### src/rtl/uart_top.sv
// Full-duplex UART: 16x oversampling baud generator, TX/RX FIFOs, configurable frame format.
// Optional feature: define UART_LOOPBACK_EN so that uart_config[7] feeds the TX stream into RX.
module uart_top #(
  parameter int unsigned TX_FIFO_DEPTH = 16,
  parameter int unsigned RX_FIFO_DEPTH = 16
) (
  input  logic        clk,
  input  logic        reset,
  input  logic        rx,
  input  logic [15:0] uart_config,
  input  logic [15:0] uart_baudgen,
  input  logic [15:0] uart_data_write,
  input  logic        uart_write,
  input  logic        uart_read,
  input  logic        uart_en,
  output logic        tx,
  output logic [15:0] uart_status,
  output logic [15:0] uart_data_read
);
  localparam int unsigned TxAw = $clog2(TX_FIFO_DEPTH);
  localparam int unsigned RxAw = $clog2(RX_FIFO_DEPTH);
  localparam logic [TxAw:0] TxOne = 1;
  localparam logic [RxAw:0] RxOne = 1;

  localparam logic [2:0] StIdle   = 3'd0;
  localparam logic [2:0] StStart  = 3'd1;
  localparam logic [2:0] StData   = 3'd2;
  localparam logic [2:0] StParity = 3'd3;
  localparam logic [2:0] StStop   = 3'd4;

  // Baud generator; tick is registered so a frame started on enable gets full-length bits.
  logic [15:0] baud_cnt_q;
  logic        tick_q;

  always_ff @(posedge clk or negedge reset) begin
    if (!reset) begin
      baud_cnt_q <= '0;
      tick_q     <= 1'b0;
    end else if (!uart_en || uart_baudgen == 16'd0) begin
      baud_cnt_q <= '0;
      tick_q     <= 1'b0;
    end else if (baud_cnt_q >= uart_baudgen - 16'd1) begin
      baud_cnt_q <= '0;
      tick_q     <= 1'b1;
    end else begin
      baud_cnt_q <= baud_cnt_q + 16'd1;
      tick_q     <= 1'b0;
    end
  end

  // TX FIFO
  logic [7:0]    tx_mem [TX_FIFO_DEPTH];
  logic [TxAw:0] tx_wr_q, tx_rd_q, tx_count;
  logic          tx_empty, tx_full, tx_push, tx_pop;
  logic [7:0]    tx_head;

  assign tx_count = tx_wr_q - tx_rd_q;
  assign tx_empty = (tx_count == '0);
  assign tx_full  = (tx_count == TX_FIFO_DEPTH[TxAw:0]);
  assign tx_push  = uart_write & ~tx_full;
  assign tx_head  = tx_mem[tx_rd_q[TxAw-1:0]];

  always_ff @(posedge clk or negedge reset) begin
    if (!reset) begin
      tx_wr_q <= '0;
      tx_rd_q <= '0;
    end else begin
      if (tx_push) tx_wr_q <= tx_wr_q + TxOne;
      if (tx_pop)  tx_rd_q <= tx_rd_q + TxOne;
    end
  end

  always_ff @(posedge clk) begin
    if (tx_push) tx_mem[tx_wr_q[TxAw-1:0]] <= uart_data_write[7:0];
  end

  // TX FSM
  logic [2:0] tx_state_q, tx_state_d, tx_bit_q, tx_bit_d, tx_last_q, tx_last_d;
  logic [3:0] tx_tcnt_q, tx_tcnt_d;
  logic [7:0] tx_shift_q, tx_shift_d, tx_mask;
  logic       tx_par_q, tx_par_d, tx_par_en_q, tx_par_en_d, tx_stop2_q, tx_stop2_d;
  logic       tx_can_start, tx_load, tx_line;

  assign tx_mask      = 8'hff >> (2'd3 - uart_config[3:2]);
  assign tx_can_start = uart_config[0] & ~tx_empty;
  assign tx_pop       = tx_load;

  always_comb begin
    tx_state_d  = tx_state_q;
    tx_bit_d    = tx_bit_q;
    tx_last_d   = tx_last_q;
    tx_tcnt_d   = tx_tcnt_q;
    tx_shift_d  = tx_shift_q;
    tx_par_d    = tx_par_q;
    tx_par_en_d = tx_par_en_q;
    tx_stop2_d  = tx_stop2_q;
    tx_load     = 1'b0;
    if (!uart_en) begin
      tx_state_d = StIdle;
      tx_tcnt_d  = '0;
    end else if (tx_state_q == StIdle) begin
      tx_load = tx_can_start;
    end else if (tick_q) begin
      tx_tcnt_d = tx_tcnt_q + 4'd1;
      if (tx_tcnt_q == 4'd15) begin
        tx_bit_d = tx_bit_q + 3'd1;
        case (tx_state_q)
          StStart: begin
            tx_state_d = StData;
            tx_bit_d   = '0;
          end
          StData: begin
            tx_shift_d = tx_shift_q >> 1;
            if (tx_bit_q == tx_last_q) begin
              tx_state_d = tx_par_en_q ? StParity : StStop;
              tx_bit_d   = '0;
            end
          end
          StParity: begin
            tx_state_d = StStop;
            tx_bit_d   = '0;
          end
          default: begin
            // Chain straight into the next frame when more data is queued.
            if (!tx_stop2_q || tx_bit_q != 3'd0) begin
              tx_state_d = StIdle;
              tx_load    = tx_can_start;
            end
          end
        endcase
      end
    end
    if (tx_load) begin
      tx_state_d  = StStart;
      tx_tcnt_d   = '0;
      tx_bit_d    = '0;
      tx_shift_d  = tx_head;
      tx_last_d   = {1'b1, uart_config[3:2]};
      tx_par_d    = (^(tx_head & tx_mask)) ^ uart_config[6];
      tx_par_en_d = uart_config[5];
      tx_stop2_d  = uart_config[4];
    end
  end

  always_ff @(posedge clk or negedge reset) begin
    if (!reset) begin
      tx_state_q  <= StIdle;
      tx_bit_q    <= '0;
      tx_last_q   <= '0;
      tx_tcnt_q   <= '0;
      tx_shift_q  <= '0;
      tx_par_q    <= 1'b0;
      tx_par_en_q <= 1'b0;
      tx_stop2_q  <= 1'b0;
    end else begin
      tx_state_q  <= tx_state_d;
      tx_bit_q    <= tx_bit_d;
      tx_last_q   <= tx_last_d;
      tx_tcnt_q   <= tx_tcnt_d;
      tx_shift_q  <= tx_shift_d;
      tx_par_q    <= tx_par_d;
      tx_par_en_q <= tx_par_en_d;
      tx_stop2_q  <= tx_stop2_d;
    end
  end

  always_comb begin
    case (tx_state_q)
      StStart:  tx_line = 1'b0;
      StData:   tx_line = tx_shift_q[0];
      StParity: tx_line = tx_par_q;
      default:  tx_line = 1'b1;
    endcase
  end

  logic rx_src;
  logic unused;
`ifdef UART_LOOPBACK_EN
  assign rx_src = uart_config[7] ? tx_line : rx;
  assign tx     = uart_config[7] ? 1'b1 : tx_line;
  assign unused = ^{uart_data_write[15:8], uart_config[15:12]};
`else
  assign rx_src = rx;
  assign tx     = tx_line;
  assign unused = ^{uart_data_write[15:8], uart_config[15:12], uart_config[7]};
`endif

  // RX synchroniser and edge detect
  logic [1:0] rx_sync_q;
  logic       rx_prev_q, rx_s;

  assign rx_s = rx_sync_q[1];

  always_ff @(posedge clk or negedge reset) begin
    if (!reset) begin
      rx_sync_q <= 2'b11;
      rx_prev_q <= 1'b1;
    end else begin
      rx_sync_q <= {rx_sync_q[0], rx_src};
      rx_prev_q <= rx_s;
    end
  end

  // RX FSM
  logic [2:0] rx_state_q, rx_state_d, rx_bit_q, rx_bit_d, rx_last_q, rx_last_d;
  logic [3:0] rx_tcnt_q, rx_tcnt_d;
  logic [7:0] rx_data_q, rx_data_d;
  logic       rx_par_en_q, rx_par_en_d, rx_odd_q, rx_odd_d, rx_perr_q, rx_perr_d;
  logic       rx_push, rx_frame_bad;

  always_comb begin
    rx_state_d   = rx_state_q;
    rx_bit_d     = rx_bit_q;
    rx_last_d    = rx_last_q;
    rx_tcnt_d    = rx_tcnt_q;
    rx_data_d    = rx_data_q;
    rx_par_en_d  = rx_par_en_q;
    rx_odd_d     = rx_odd_q;
    rx_perr_d    = rx_perr_q;
    rx_push      = 1'b0;
    rx_frame_bad = 1'b0;
    if (!uart_en) begin
      rx_state_d = StIdle;
      rx_tcnt_d  = '0;
    end else begin
      case (rx_state_q)
        StIdle: begin
          if (uart_config[1] && rx_prev_q && !rx_s) begin
            rx_state_d  = StStart;
            rx_tcnt_d   = '0;
            rx_bit_d    = '0;
            rx_data_d   = '0;
            rx_perr_d   = 1'b0;
            rx_last_d   = {1'b1, uart_config[3:2]};
            rx_par_en_d = uart_config[5];
            rx_odd_d    = uart_config[6];
          end
        end
        StStart: begin
          if (tick_q) begin
            rx_tcnt_d = rx_tcnt_q + 4'd1;
            if (rx_tcnt_q == 4'd7) begin
              rx_tcnt_d  = '0;
              rx_state_d = rx_s ? StIdle : StData;
            end
          end
        end
        default: begin
          if (tick_q) begin
            rx_tcnt_d = rx_tcnt_q + 4'd1;
            if (rx_tcnt_q == 4'd15) begin
              case (rx_state_q)
                StData: begin
                  rx_data_d[rx_bit_q] = rx_s;
                  rx_bit_d = rx_bit_q + 3'd1;
                  if (rx_bit_q == rx_last_q) rx_state_d = rx_par_en_q ? StParity : StStop;
                end
                StParity: begin
                  rx_perr_d  = rx_s ^ (^rx_data_q) ^ rx_odd_q;
                  rx_state_d = StStop;
                end
                default: begin
                  rx_push      = 1'b1;
                  rx_frame_bad = ~rx_s;
                  rx_state_d   = StIdle;
                end
              endcase
            end
          end
        end
      endcase
    end
  end

  always_ff @(posedge clk or negedge reset) begin
    if (!reset) begin
      rx_state_q  <= StIdle;
      rx_bit_q    <= '0;
      rx_last_q   <= '0;
      rx_tcnt_q   <= '0;
      rx_data_q   <= '0;
      rx_par_en_q <= 1'b0;
      rx_odd_q    <= 1'b0;
      rx_perr_q   <= 1'b0;
    end else begin
      rx_state_q  <= rx_state_d;
      rx_bit_q    <= rx_bit_d;
      rx_last_q   <= rx_last_d;
      rx_tcnt_q   <= rx_tcnt_d;
      rx_data_q   <= rx_data_d;
      rx_par_en_q <= rx_par_en_d;
      rx_odd_q    <= rx_odd_d;
      rx_perr_q   <= rx_perr_d;
    end
  end

  // RX FIFO: entry is {frame_err, parity_err, data}
  logic [9:0]    rx_mem [RX_FIFO_DEPTH];
  logic [RxAw:0] rx_wr_q, rx_rd_q, rx_count;
  logic          rx_empty, rx_full, rx_wr, rx_pop;
  logic [15:0]   data_read_q;

  assign rx_count = rx_wr_q - rx_rd_q;
  assign rx_empty = (rx_count == '0);
  assign rx_full  = (rx_count == RX_FIFO_DEPTH[RxAw:0]);
  assign rx_wr    = rx_push & ~rx_full;
  assign rx_pop   = uart_read & ~rx_empty;

  always_ff @(posedge clk or negedge reset) begin
    if (!reset) begin
      rx_wr_q     <= '0;
      rx_rd_q     <= '0;
      data_read_q <= '0;
    end else begin
      if (rx_wr) rx_wr_q <= rx_wr_q + RxOne;
      if (rx_pop) begin
        rx_rd_q     <= rx_rd_q + RxOne;
        data_read_q <= {6'd0, rx_mem[rx_rd_q[RxAw-1:0]]};
      end
    end
  end

  always_ff @(posedge clk) begin
    if (rx_wr) rx_mem[rx_wr_q[RxAw-1:0]] <= {rx_frame_bad, rx_perr_q, rx_data_q};
  end

  // Sticky error flags
  logic par_st_q, frm_st_q, ovr_st_q, thr_hit;

  always_ff @(posedge clk or negedge reset) begin
    if (!reset) begin
      par_st_q <= 1'b0;
      frm_st_q <= 1'b0;
      ovr_st_q <= 1'b0;
    end else if (!uart_en) begin
      par_st_q <= 1'b0;
      frm_st_q <= 1'b0;
      ovr_st_q <= 1'b0;
    end else begin
      if (rx_push && rx_perr_q)    par_st_q <= 1'b1;
      if (rx_push && rx_frame_bad) frm_st_q <= 1'b1;
      if (rx_push && rx_full)      ovr_st_q <= 1'b1;
    end
  end

  // A zero threshold disables the level flag.
  assign thr_hit = (uart_config[11:8] != 4'd0) &&
                   (32'(rx_count) >= 32'(uart_config[11:8]));

  assign uart_status = {7'd0, thr_hit, ovr_st_q, frm_st_q, par_st_q, (tx_state_q != StIdle),
                        rx_full, rx_empty, tx_full, tx_empty};
  assign uart_data_read = data_read_q;

endmodule

### config.mk
export PLATFORM = ihp-sg13g2
export DESIGN_NAME = uart_top
export DESIGN_NICKNAME = d
export VERILOG_FILES = /design/src/rtl/uart_top.sv
export SDC_FILE = /design/constraint.sdc
export NUM_CORES = 1
export LEC_CHECK = 0
export BUFFER_PORTS_ARGS = -buffer_cell sg13g2_buf_2
export CAP_MARGIN = 10
export CORE_ASPECT_RATIO = 1.4
export CORE_UTILIZATION = 55
export CTS_BUF_LIST = sg13g2_buf_8 sg13g2_buf_16
export CTS_CLUSTER_DIAMETER = 40
export DETAILED_ROUTE_END_ITERATION = 10
export PLACE_DENSITY_LB_ADDON = 0.05
export SLEW_MARGIN = 20
export SYNTH_ARGS = -nofsm -noshare
export SYNTH_HDL_FRONTEND = slang
export SYNTH_SLANG_ARGS = --single-unit
### constraint.sdc
create_clock -name clk -period 1.95 [get_ports clk]
set_input_delay 0.39 -clock clk [delete_from_list [all_inputs] [get_ports clk]]
set_output_delay 0.39 -clock clk [all_outputs]
set_load 0.01 [all_outputs]
==> metrics.md, run 1 <==
| Metric | Value |
|---|---|
| Post-route ant nets | 0 |
| CTS max path bufs | 3 |
| Min-Delay Path Class | in2reg |
| Post-synthesis register bit count | 389 |
| Setup slack after layout | -0.113 ns |
| Length of the first detailed-routing pass in iterations | 4 |
| WP data required | 1.56 ns |
| Total CTS buffers | 81 |
| Vias | 12600 |
| Minimum clock period | 2.06 ns |
| Dpl hpwl | between 40000 and 50000 microns |
| Most frequent cells in the layout | dfrbpq_1 (385), mux2_1 (334), tiehi (288) |
| Die X-Extent | 252 microns |
| Tapcell count | 0 |
| CTS tree | built |
| DR WL/cell | 28.4 microns |
| DRC violations left | 0 |
| Row cnt | 80 |
| CP Cell Sequence | nand2b_2 > a221oi_1 > o21ai_1 > nand3_1 > buf_1 > nand2_2 > a21o_1 > a21o_1 > a221oi_1 > buf_2 |
| H-tree levels | 4 |
| Cts hold-fix bufs | 0 |
| Fraction of layout cells with a size suffix above 1 | 14.5% |
| Slew @ Worst Pin | 0.465 ns |
| RSZ-0062 raised after global routing | yes |
| IO Port Bufs | 60 |
| CTS root buffer | buf_16 |
| Endpoints failing setup | 2 |
| Worst-path fanout max | 3 |
| Crit start category | flop |
| Layout Cell Area excl Fill | ~44000 sq um |
| Most common cell after layout, fill and taps aside | dfrbpq_1 |
| Mapped cell area | roughly 36000 sq um |
| GPL Wtd Cong | 0.486 |
| Placed Area | 39000 sq um |
| Die Y | 339 microns |
| Leak | 1710 nW |
| Antenna diodes | 0 |
| Syn_area_per_cell | 22.8 sq um |
| Post-placement cell count | between 1500 and 2000 |
| Post-synth cell types | 39 |
| Endpoints failing hold | 0 |
| # IOs | between 80 and 90 |
| Mapped Cells | 1592 |
| Post-route insts no fill | 2127 |
| Critical Path AT | 1.67 ns |
| Initial Util | 55.4% |
| Grt total ovfl | 0 |
| Core Region | 65600 sq um |
| Yosys warnings | 1 |
| CP endpoint kind | output pin |
| Violated checks | max-fanout violations, negative setup slack |
| Nets | between 2000 and 2500 |
| Vias in the first global route | about 14000 |
| Clock skew | 0.00828 ns |
| Final slew viol count | 0 |
| Max Fclk | slightly below 500 MHz |
| Maxcap violations | 0 |
| Largest net degree at the start of global routing | 17 |
| Critical path class | reg2out |
| First-pass GRT wire length | about 94000 microns |
| Max VDD drop | between 10 and 15 mV |
| Gr usage total | 9.23% |
| First DRT Iteration DRCs | about 630 |
| Seq/Total Area, Yosys | between 50% and 60% |
| CTS clk-pin slew, worst paths | 0.02 ns |
| Critical Path Slowest Stage Cell | a221oi_1 |
| Status | finished with violations |
| Initial antenna violation count | 0 |
| Worst rel slew slack | 81.4% |
| Final period util | 106% |
| DIE AREA | 85600 sq um |
| DR vias/cell | 5.94 |
| Max-fanout violation count | 1 |
| Final WL | 60300 microns |
| Clock Sink Count | around 390 |
| Layout area overhead | 20.5% |
| Clock latency on the worst-skew pair | between 0.3 and 0.4 ns |
| Highest cell delay on the worst timing path | 0.20 ns |
| Synth Flop Type | dfrbpq_1 |
| Pwr/cell area | between 600 and 700 nW/um^2 |
-- stage by stage --
stage | hold WS, ns | util (%) | TNS (ns) | total power (W) | setup slack, ns
after floorplan | 0.184 | - | 0 | 0.0187 | 0.0508
after global placement | 0.188 | 59.4 | -0.503 | 0.0199 | -0.0735
after detailed placement | 0.190 | 59.4 | -1.03 | 0.0200 | -0.0921
after CTS | 0.142 | 66.1 | -0.386 | 0.0297 | -0.152
after global routing | 0.133 | 66.8 | -5.47 | 0.0308 | -0.269
final | 0.186 | 66.8 | -0.116 | 0.0298 | -0.113
-- cell type report --
class	instances	area, sq um
clock buffers	95	4110
repair buffers	323	3240
flip-flops and latches	389	19100
inverters	56	307
clock inverters	30	214
fillers	2885	21800
multi-input cells	933	14700
tie cells	301	2180
-- synth_stat cells, drive strengths merged, types with 11 or more instances --
| library cell | n | share of area, % |
|---|---|---|
| nor2 | 59 | 1.2 |
| a22oi | 25 | 0.75 |
| mux4 | 85 | 8.9 |
| xnor2 | 53 | 2.1 |
| o21ai | 58 | 1.4 |
| inv | 56 | 0.84 |
| and2 | 15 | 0.37 |
| nand2b | 24 | 0.61 |
| a21oi | 27 | 0.69 |
| nor3 | 42 | 1.4 |
| nand3 | 38 | 0.95 |
| nor4 | 12 | 0.60 |
| buf | 212 | 6.3 |
| a221oi | 11 | 0.44 |
| xor2 | 21 | 0.84 |
| dfrbpq | 389 | 52 |
| nand2 | 50 | 1.0 |
| nor2b | 21 | 0.54 |
| nand4 | 21 | 0.63 |
| mux2 | 334 | 17 |
-- cell families after synthesis --
| logic type | count (synthesis) | synth area share [%] |
|---|---|---|
| AOI/OAI and AO/OA | 131 | 3.67 |
| xor gates and xnor gates | 74 | 2.95 |
| DFF | 389 | 52.4 |
| and+or+nand+nor | 309 | 8.24 |
| buffers and inverters | 268 | 7.13 |
| muxes | 419 | 25.6 |
| other | 2 | 0.0399 |
-- per-layer routing --
layer	share of wire [%]	global-route usage [%]	wire length, microns	vias up
Metal3	36	12.0	21700	185
Metal5	0	0	0	-
Metal2	62	26.4	37300	5707
Metal1	-	-	-	6736
Metal4	2.1	0.156	1270	0
-- registers in the layout, summed over array words and instances, names as in the netlist, 5 cells and up --
register,count
rx_wr_q,5
rx_data_q,8
uart_data_read,10
tx_rd_q,5
tx_mem,128
tx_shift_q,8
tx_wr_q,5
rx_mem,160
rx_rd_q,5
baud_cnt_q,16
-- critical path: cells and delay by family, from the launching register on --
kind	cells	cell delay, ns
flops	1	0.18
simple gates	3	0.24
compound gates	5	0.75
buf+inv	2	0.20
-- repair_timing --
item	4_1_cts	5_1_grt
gates cloned	0	0
gates resized for setup	11	46
pin swaps	14	17
setup endpoints to repair	42	216
setup buffers	9	25
-- power breakdown --
group	switching [W]	total, W	internal (W)
clock network	0.00286	0.00967	0.00681
registers	0.000590	0.0136	0.0130
logic	0.00252	0.00646	0.00394
-- final timing paths --
check | from | endpoint | slack [ns] | cells after the start
worst max-delay path | rx_rd_q[1] | uart_status[8] | -0.11 | 10
worst min-delay path | rx | rx_sync_q[0] | 0.19 | 2
worst max register to register | tx_wr_q[1] | tx_mem[15][7] | 0.01 | 14
worst min register to register | rx_sync_q[0] | rx_sync_q[1] | 0.19 | 0
max in group asynchronous | reset | tx_wr_q[2] | 1.05 | 3
min in group asynchronous | reset | rx_rd_q[4] | 0.38 | 1
(Power assumes the default switching activity.)
==> run 2, diff against run 1 <==
- ABC_AREA: unset -> 1
==> run 2 against run 1 <==
Effect of this change:
- the flow finishes with violations (max-fanout violations)
- clock power grew 16%
- worst hold slack lost 0.00097 ns
- critical path type unchanged
- die area shrank 2.5%
- register-to-register slack gained 0.05 ns
- utilization grew 3.7 points
==> metrics.md, run 2 <==
| Metric | Value |
|---|---|
| Total CTS buffers | 83 |
| Largest net degree at the start of global routing | 17 |
| GPL Wtd Cong | between 0.4 and 0.5 |
| Mapped Cells | 2258 |
| Placed Area | 38600 sq um |
| Worst rel slew slack | 85.3% |
| Fraction of layout cells with a size suffix above 1 | 13.9% |
| IO Port Bufs | 60 |
| Core Region | 63000 sq um |
| Top cell type's share of synthesized area | 53.9% |
| Synth Flop Type | dfrbpq_1 |
| Max VDD drop | 20.8 mV |
| Post-synthesis register bit count | 389 |
| Clock skew | 0.00788 ns |
| CTS clk-pin slew, worst paths | roughly 0.02 ns |
| Syn_area_per_cell | between 15 and 20 sq um |
| Pwr/cell area | 722 nW/um^2 |
| Crit start category | flop |
| Length of the first detailed-routing pass in iterations | 7 |
| Worst R2R End | rx_mem[6][2] |
| Tapcell count | 0 |
| Most common cell after layout, fill and taps aside | nand2_1 |
| Layout area overhead | 25.7% |
| Initial Util | 56.1% |
| Gr usage total | 11.1% |
| Slew @ Worst Pin | 0.368 ns |
| Leak | roughly 1500 nW |
| Max Fclk | 517 MHz |
| Area of the multi-input gates | between 10000 and 15000 sq um |
| Top layer used by detailed routing | Metal5 |
| Critical path class | reg2out |
| DR WL/cell | about 25 microns |
| Grt total ovfl | 0 |
| Violated checks | max-fanout violations |
| Critical Path AT | 1.54 ns |
| Final WL | 71500 microns |
| Dpl ws | -0.137 ns |
| Row cnt | 78 |
| Die Y | 335 microns |
| Max-fanout violation count | 1 |
| CP endpoint kind | output pin |
| RSZ-0062 raised after global routing | yes |
| DR vias/cell | 5.85 |
| Yosys warnings | 1 |
| Crit path capture | uart_status[8] |
| Clock latency on the worst-skew pair | 0.32 ns |
| Vias in the first global route | 15900 |
| Post-synth top cells | nand2_1 (446), dfrbpq_1 (389), o21ai_1 (379) |
| FF/Latch Area | 19100 sq um |
| R2R setup slack | 0.06 ns |
| Most frequent cells in the layout | nand2_1 (423), dfrbpq_1 (382), o21ai_1 (379) |
| Metal3 WL | around 24000 microns |
| Min-Delay Path Class | in2reg |
| Layout Cell Area excl Fill | roughly 44000 sq um |
| R2r worst-path depth | 18 |
| CTS max path bufs | 3 |
| First-pass GRT wire length | 109000 microns |
| Antenna diodes | 0 |
| CTS tree | built |
| Metal2 WL | approximately 42000 microns |
| Most instantiated library cell after synthesis | nand2_1 |
| Max FFs per register | 160 |
| CP startpoint | rx_wr_q[1] |
| Die X-Extent | around 250 microns |
| Status | finished with violations |
| Leading area contributor after synthesis | dfrbpq_1 |
| Initial antenna violation count | 0 |
| Cts hold-fix bufs | 0 |
| Setup slack after layout | 0.0162 ns |
| Final core occ | 70.6% |
| # IOs | just under 90 |
| Maxcap violations | 0 |
| Post-synth cell types | 36 |
| Clock Sink Count | 389 |
| Minimum clock period | 1.93 ns |
| CTS root buffer | buf_16 |
| Dpl hpwl | 54200 microns |
| Post-route ant nets | 0 |
| Synth area leaders | dfrbpq_1 (54%), o21ai_1 (9.7%), nand2_1 (9.2%) |
| H-tree levels | 4 |
| Fill count | slightly below 3000 |
| DIE AREA | 83500 sq um |
| Mapped cell area | between 30000 and 40000 sq um |
| Nets | 2890 |
| Final slew viol count | 0 |
| First DRT Iteration DRCs | 1373 |
| Worst-path fanout max | 2 |
| Endpoints failing hold | 0 |
| Setup TNS | 0 ns |
| Seq/Total Area, Yosys | between 50% and 60% |
| Vias | 16900 |
| Metal4 WL post-DR | 4800 microns |
| Final period util | around 100% |
| R2r startpoint | rx_wr_q[1] |
| WP data required | ~1.6 ns |
| DRC violations left | 0 |
| Endpoints failing setup | 0 |
[run 2: area by class of cell]
class / count / share of cell area [%]
Multi-Input combinational cell: 1529 / 31.0
Clock inverter: 25 / 0.412
Inverter: 132 / 1.69
Clock buffer: 114 / 11.0
Sequential cell: 389 / 42.9
Tie cell: 301 / 4.92
Timing Repair Buffer: 400 / 8.04
[run 2: cells by family (layout without fill, tap and decap cells)]
group | count (synthesis) | in the layout | synth area share (%)
AND/OR/NAND/NOR | 916 | 916 | 21.1
buffers and inverters | 338 | 671 | 7.59
flip-flops | 389 | 389 | 53.9
multiplexers | 3 | 3 | 0.154
other | 2 | 301 | 0.0411
XOR/XNOR | 63 | 63 | 2.59
AO/OA/AOI/OAI | 547 | 547 | 14.6
[run 2: worst max-delay path, stage by stage (launching register included)]
cell and delay (ns):
dfrbpq_2 0.19, xnor2_1 0.14, inv_2 0.06, a21oi_2 0.08, a21oi_2 0.05, a21oi_2 0.09
nand2_1 0.06, o21ai_1 0.05, xnor2_1 0.13, buf_1 0.11, inv_2 0.04, nor3_2 0.09
nor2_1 0.05, buf_2 0.09
[run 2: routing by layer]
metal | global-route usage (%) | vias up
Metal4 | 0.530 | 2
Metal3 | 13.7 | 571
Metal1 | - | 8633
Metal2 | 32.2 | 7696
Metal5 | 0 | -
[run 2: through the flow]
| step | cells | power (W) | hold slack (ns) |
|---|---|---|---|
| after floorplan | 2557 | 0.0181 | 0.184 |
| after global placement | 2715 | 0.0203 | 0.188 |
| after detailed placement | 2716 | 0.0205 | 0.186 |
| after CTS | 2863 | 0.0318 | 0.156 |
| after global routing | 2890 | 0.0334 | 0.152 |
| final | 2890 | 0.0321 | 0.185 |
[run 2: report_power, final]
group / internal [W] / switching [W]
logic: 0.00278 / 0.00436
clock network: 0.00805 / 0.00310
registers: 0.0131 / 0.000639
[run 2: worst min path at each step]
| stage | from | endpoint | slack (ns) | cells after the start |
|---|---|---|---|---|
| global route | rx | rx_sync_q[0] | 0.15 | 2 |
| floorplan | rx_sync_q[0] | rx_sync_q[1] | 0.18 | 0 |
| detailed placement | rx_sync_q[0] | rx_sync_q[1] | 0.19 | 0 |
| CTS | rx | rx_sync_q[0] | 0.16 | 2 |
| finish | rx | rx_sync_q[0] | 0.19 | 2 |
| global placement | rx_sync_q[0] | rx_sync_q[1] | 0.19 | 0 |
[run 2: timing repair]
item / in CTS / in global routing
setup buffers: 9 / 29
endpoints found under the hold margin: 0 / 0
gates resized for setup: 16 / 92
setup endpoints to repair: 111 / 282
pin swaps: 7 / 23
==> run 3, diff against run 2 <==
- ABC_AREA: 1 -> unset
- SKIP_LAST_GASP: unset -> 1
==> run 3 against run 2 <==
Effect of this change:
- the flow finishes with violations (max-fanout violations, negative setup slack)
- non-clock buffer count down 72
- final cell count is 26% lower
- sequential share of layout area increased by 0.52 points
- critical path depth down 3
- clock skew is essentially flat
- clock power down 14%
- fmax is 6.4% lower
- global-route usage down 1.9 points
- via count fell by 25%
- flip-flop and latch count is the same
- critical path type unchanged
- largest power group unchanged
==> metrics.md, run 3 (same netlist as run 1, synthesis figures left out) <==
| Metric | Value |
|---|---|
| CTS max path bufs | 3 |
| Clock skew | 0.00830 ns |
| Row cnt | 80 |
| Total CTS buffers | 81 |
| Buf/Inv on CP | 2 |
| Fraction of layout cells with a size suffix above 1 | 14.5% |
| Endpoints failing setup | 2 |
| Max Fclk | 484 MHz |
| First DRT Iteration DRCs | 647 |
| Most frequent cells in the layout | dfrbpq_1 (385), mux2_1 (334), tiehi (288) |
| Critical Path AT | 1.68 ns |
| First-pass GRT wire length | around 94000 microns |
| Maxcap violations | 0 |
| R2R setup slack | 0.01 ns |
| Initial antenna violation count | 0 |
| Hold slack | approximately 0.19 ns |
| Antenna diodes | 0 |
| Crit start category | flop |
| Vias | 12700 |
| DIE AREA | 85600 sq um |
| Die X-Extent | 252 microns |
| CTS clk-pin slew, worst paths | around 0.02 ns |
| Vias in the first global route | 13500 |
| CP endpoint kind | output pin |
| DRC violations left | 0 |
| Layout Cell Area excl Fill | 43900 sq um |
| Pwr/cell area | slightly below 700 nW/um^2 |
| DR WL/cell | around 28 microns |
| Clock latency on the worst-skew pair | 0.31 ns |
| Max-fanout violation count | 1 |
| Leak | roughly 1700 nW |
| Total Power | 0.0297 W |
| CP Cell Sequence | nand2b_2 > a221oi_1 > o21ai_1 > nand3_1 > buf_1 > nand2_2 > a21o_1 > a21o_1 > a221oi_1 > buf_2 |
| Layout area overhead | 20.7% |
| Dpl hpwl | 45900 microns |
| # IOs | 87 |
| Post-route ant nets | 0 |
| GPL Wtd Cong | 0.486 |
| Most common cell after layout, fill and taps aside | dfrbpq_1 |
| Initial Util | between 50% and 60% |
| Largest net degree at the start of global routing | 17 |
| Final slew viol count | 0 |
| Dpl ws | -0.0921 ns |
| Status | finished with violations |
| Setup TNS | -0.121 ns |
| Setup slack after layout | -0.115 ns |
| Violated checks | max-fanout violations, negative setup slack |
| Critical Path Slowest Stage Cell | a221oi_1 |
| IO Port Bufs | 60 |
| Length of the first detailed-routing pass in iterations | 5 |
| Final period util | 106% |
| WP data required | ~1.6 ns |
| Max FFs per register | 160 |
| Max VDD drop | ~10 mV |
| Clock Sink Count | 389 |
| DR vias/cell | 5.95 |
| Placed Area | 39000 sq um |
| Endpoints failing hold | 0 |
| Fill count | 2890 |
| Highest cell delay on the worst timing path | around 0.2 ns |
| Minimum clock period | 2.07 ns |
| Grt total ovfl | 0 |
| CTS root buffer | buf_16 |
| Crit path max-delay family | compound AO/OA/AOI/OAI gates |
| Worst-path fanout max | 3 |
| Worst rel slew slack | 82.0% |
| CTS tree | built |
| RSZ-0062 raised after global routing | yes |
| Final WL | 60500 microns |
| Min-Delay Path Class | in2reg |
| Core Region | 65600 sq um |
| H-tree levels | 4 |
| Tapcell count | 0 |
| Nets | 2144 |
| Critical path class | reg2out |
| Slew @ Worst Pin | 0.452 ns |
| Die Y | around 340 microns |
| Gr usage total | 9.24% |
run 3: cell types whose count changed in the layout (fill, tap and decap cells not counted), moves of 85 or more:
cell / delta
nand3_1: -122
mux2_1: +331
o21ai_1: -321
mux4_1: +85
nand2_1: -375
nand2b_1: -90
run 3: layout make-up:
cell class | count | area (sq um) | share of cell area (%)
Sequential cell | 389 | 19100 | 43.4
Multi-Input combinational cell | 933 | 14700 | 33.6
Clock buffer | 95 | 4110 | 9.37
Timing Repair Buffer | 328 | 3280 | 7.48
Tie cell | 301 | 2180 | 4.98
Inverter | 56 | 305 | 0.695
Clock inverter | 30 | 214 | 0.488
run 3: per-layer routing:
| metal | wire, microns | part of all wire [%] | up-vias | GRT usage (%) |
|---|---|---|---|---|
| Metal1 | - | - | 6745 | - |
| Metal2 | 37400 | 62 | 5750 | 26.4 |
| Metal3 | 21800 | 36 | 189 | 12.0 |
| Metal4 | 1300 | 2.2 | 2 | 0.156 |
| Metal5 | 5 | 0.0083 | - | 0 |
run 3: power by group:
part / switching, W / internal [W] / total (W)
Clock: 0.00286 / 0.00681 / 0.00966
Combinational: 0.00252 / 0.00392 / 0.00644
Sequential: 0.000592 / 0.0130 / 0.0136
run 3: repair_timing:
action	CTS	global route
resized for setup	5	55
gates cloned	0	0
pin swaps	12	21
setup buffers	9	30
endpoints found under the setup margin	42	217
hold buffers	0	0
hold endpoints to repair	0	0
run 3: worst paths after layout:
kind,startpoint,to,cells after the start
min in group asynchronous,reset,rx_rd_q[4],1
max in group asynchronous,reset,rx_rd_q[2],3
min,rx,rx_sync_q[0],2
max reg2reg,tx_wr_q[1],tx_mem[15][7],14
max,rx_rd_q[1],uart_status[8],10
min reg2reg,rx_sync_q[0],rx_sync_q[1],0
run 3: stage by stage:
| step | cells | utilization [%] |
|---|---|---|
| final | 2132 | 66.9 |
| after global routing | 2132 | 66.9 |
| after CTS | 2105 | 66.1 |
| after detailed placement | 1971 | 59.4 |
| after global placement | 1971 | 59.4 |
| after floorplan | 1891 | - |
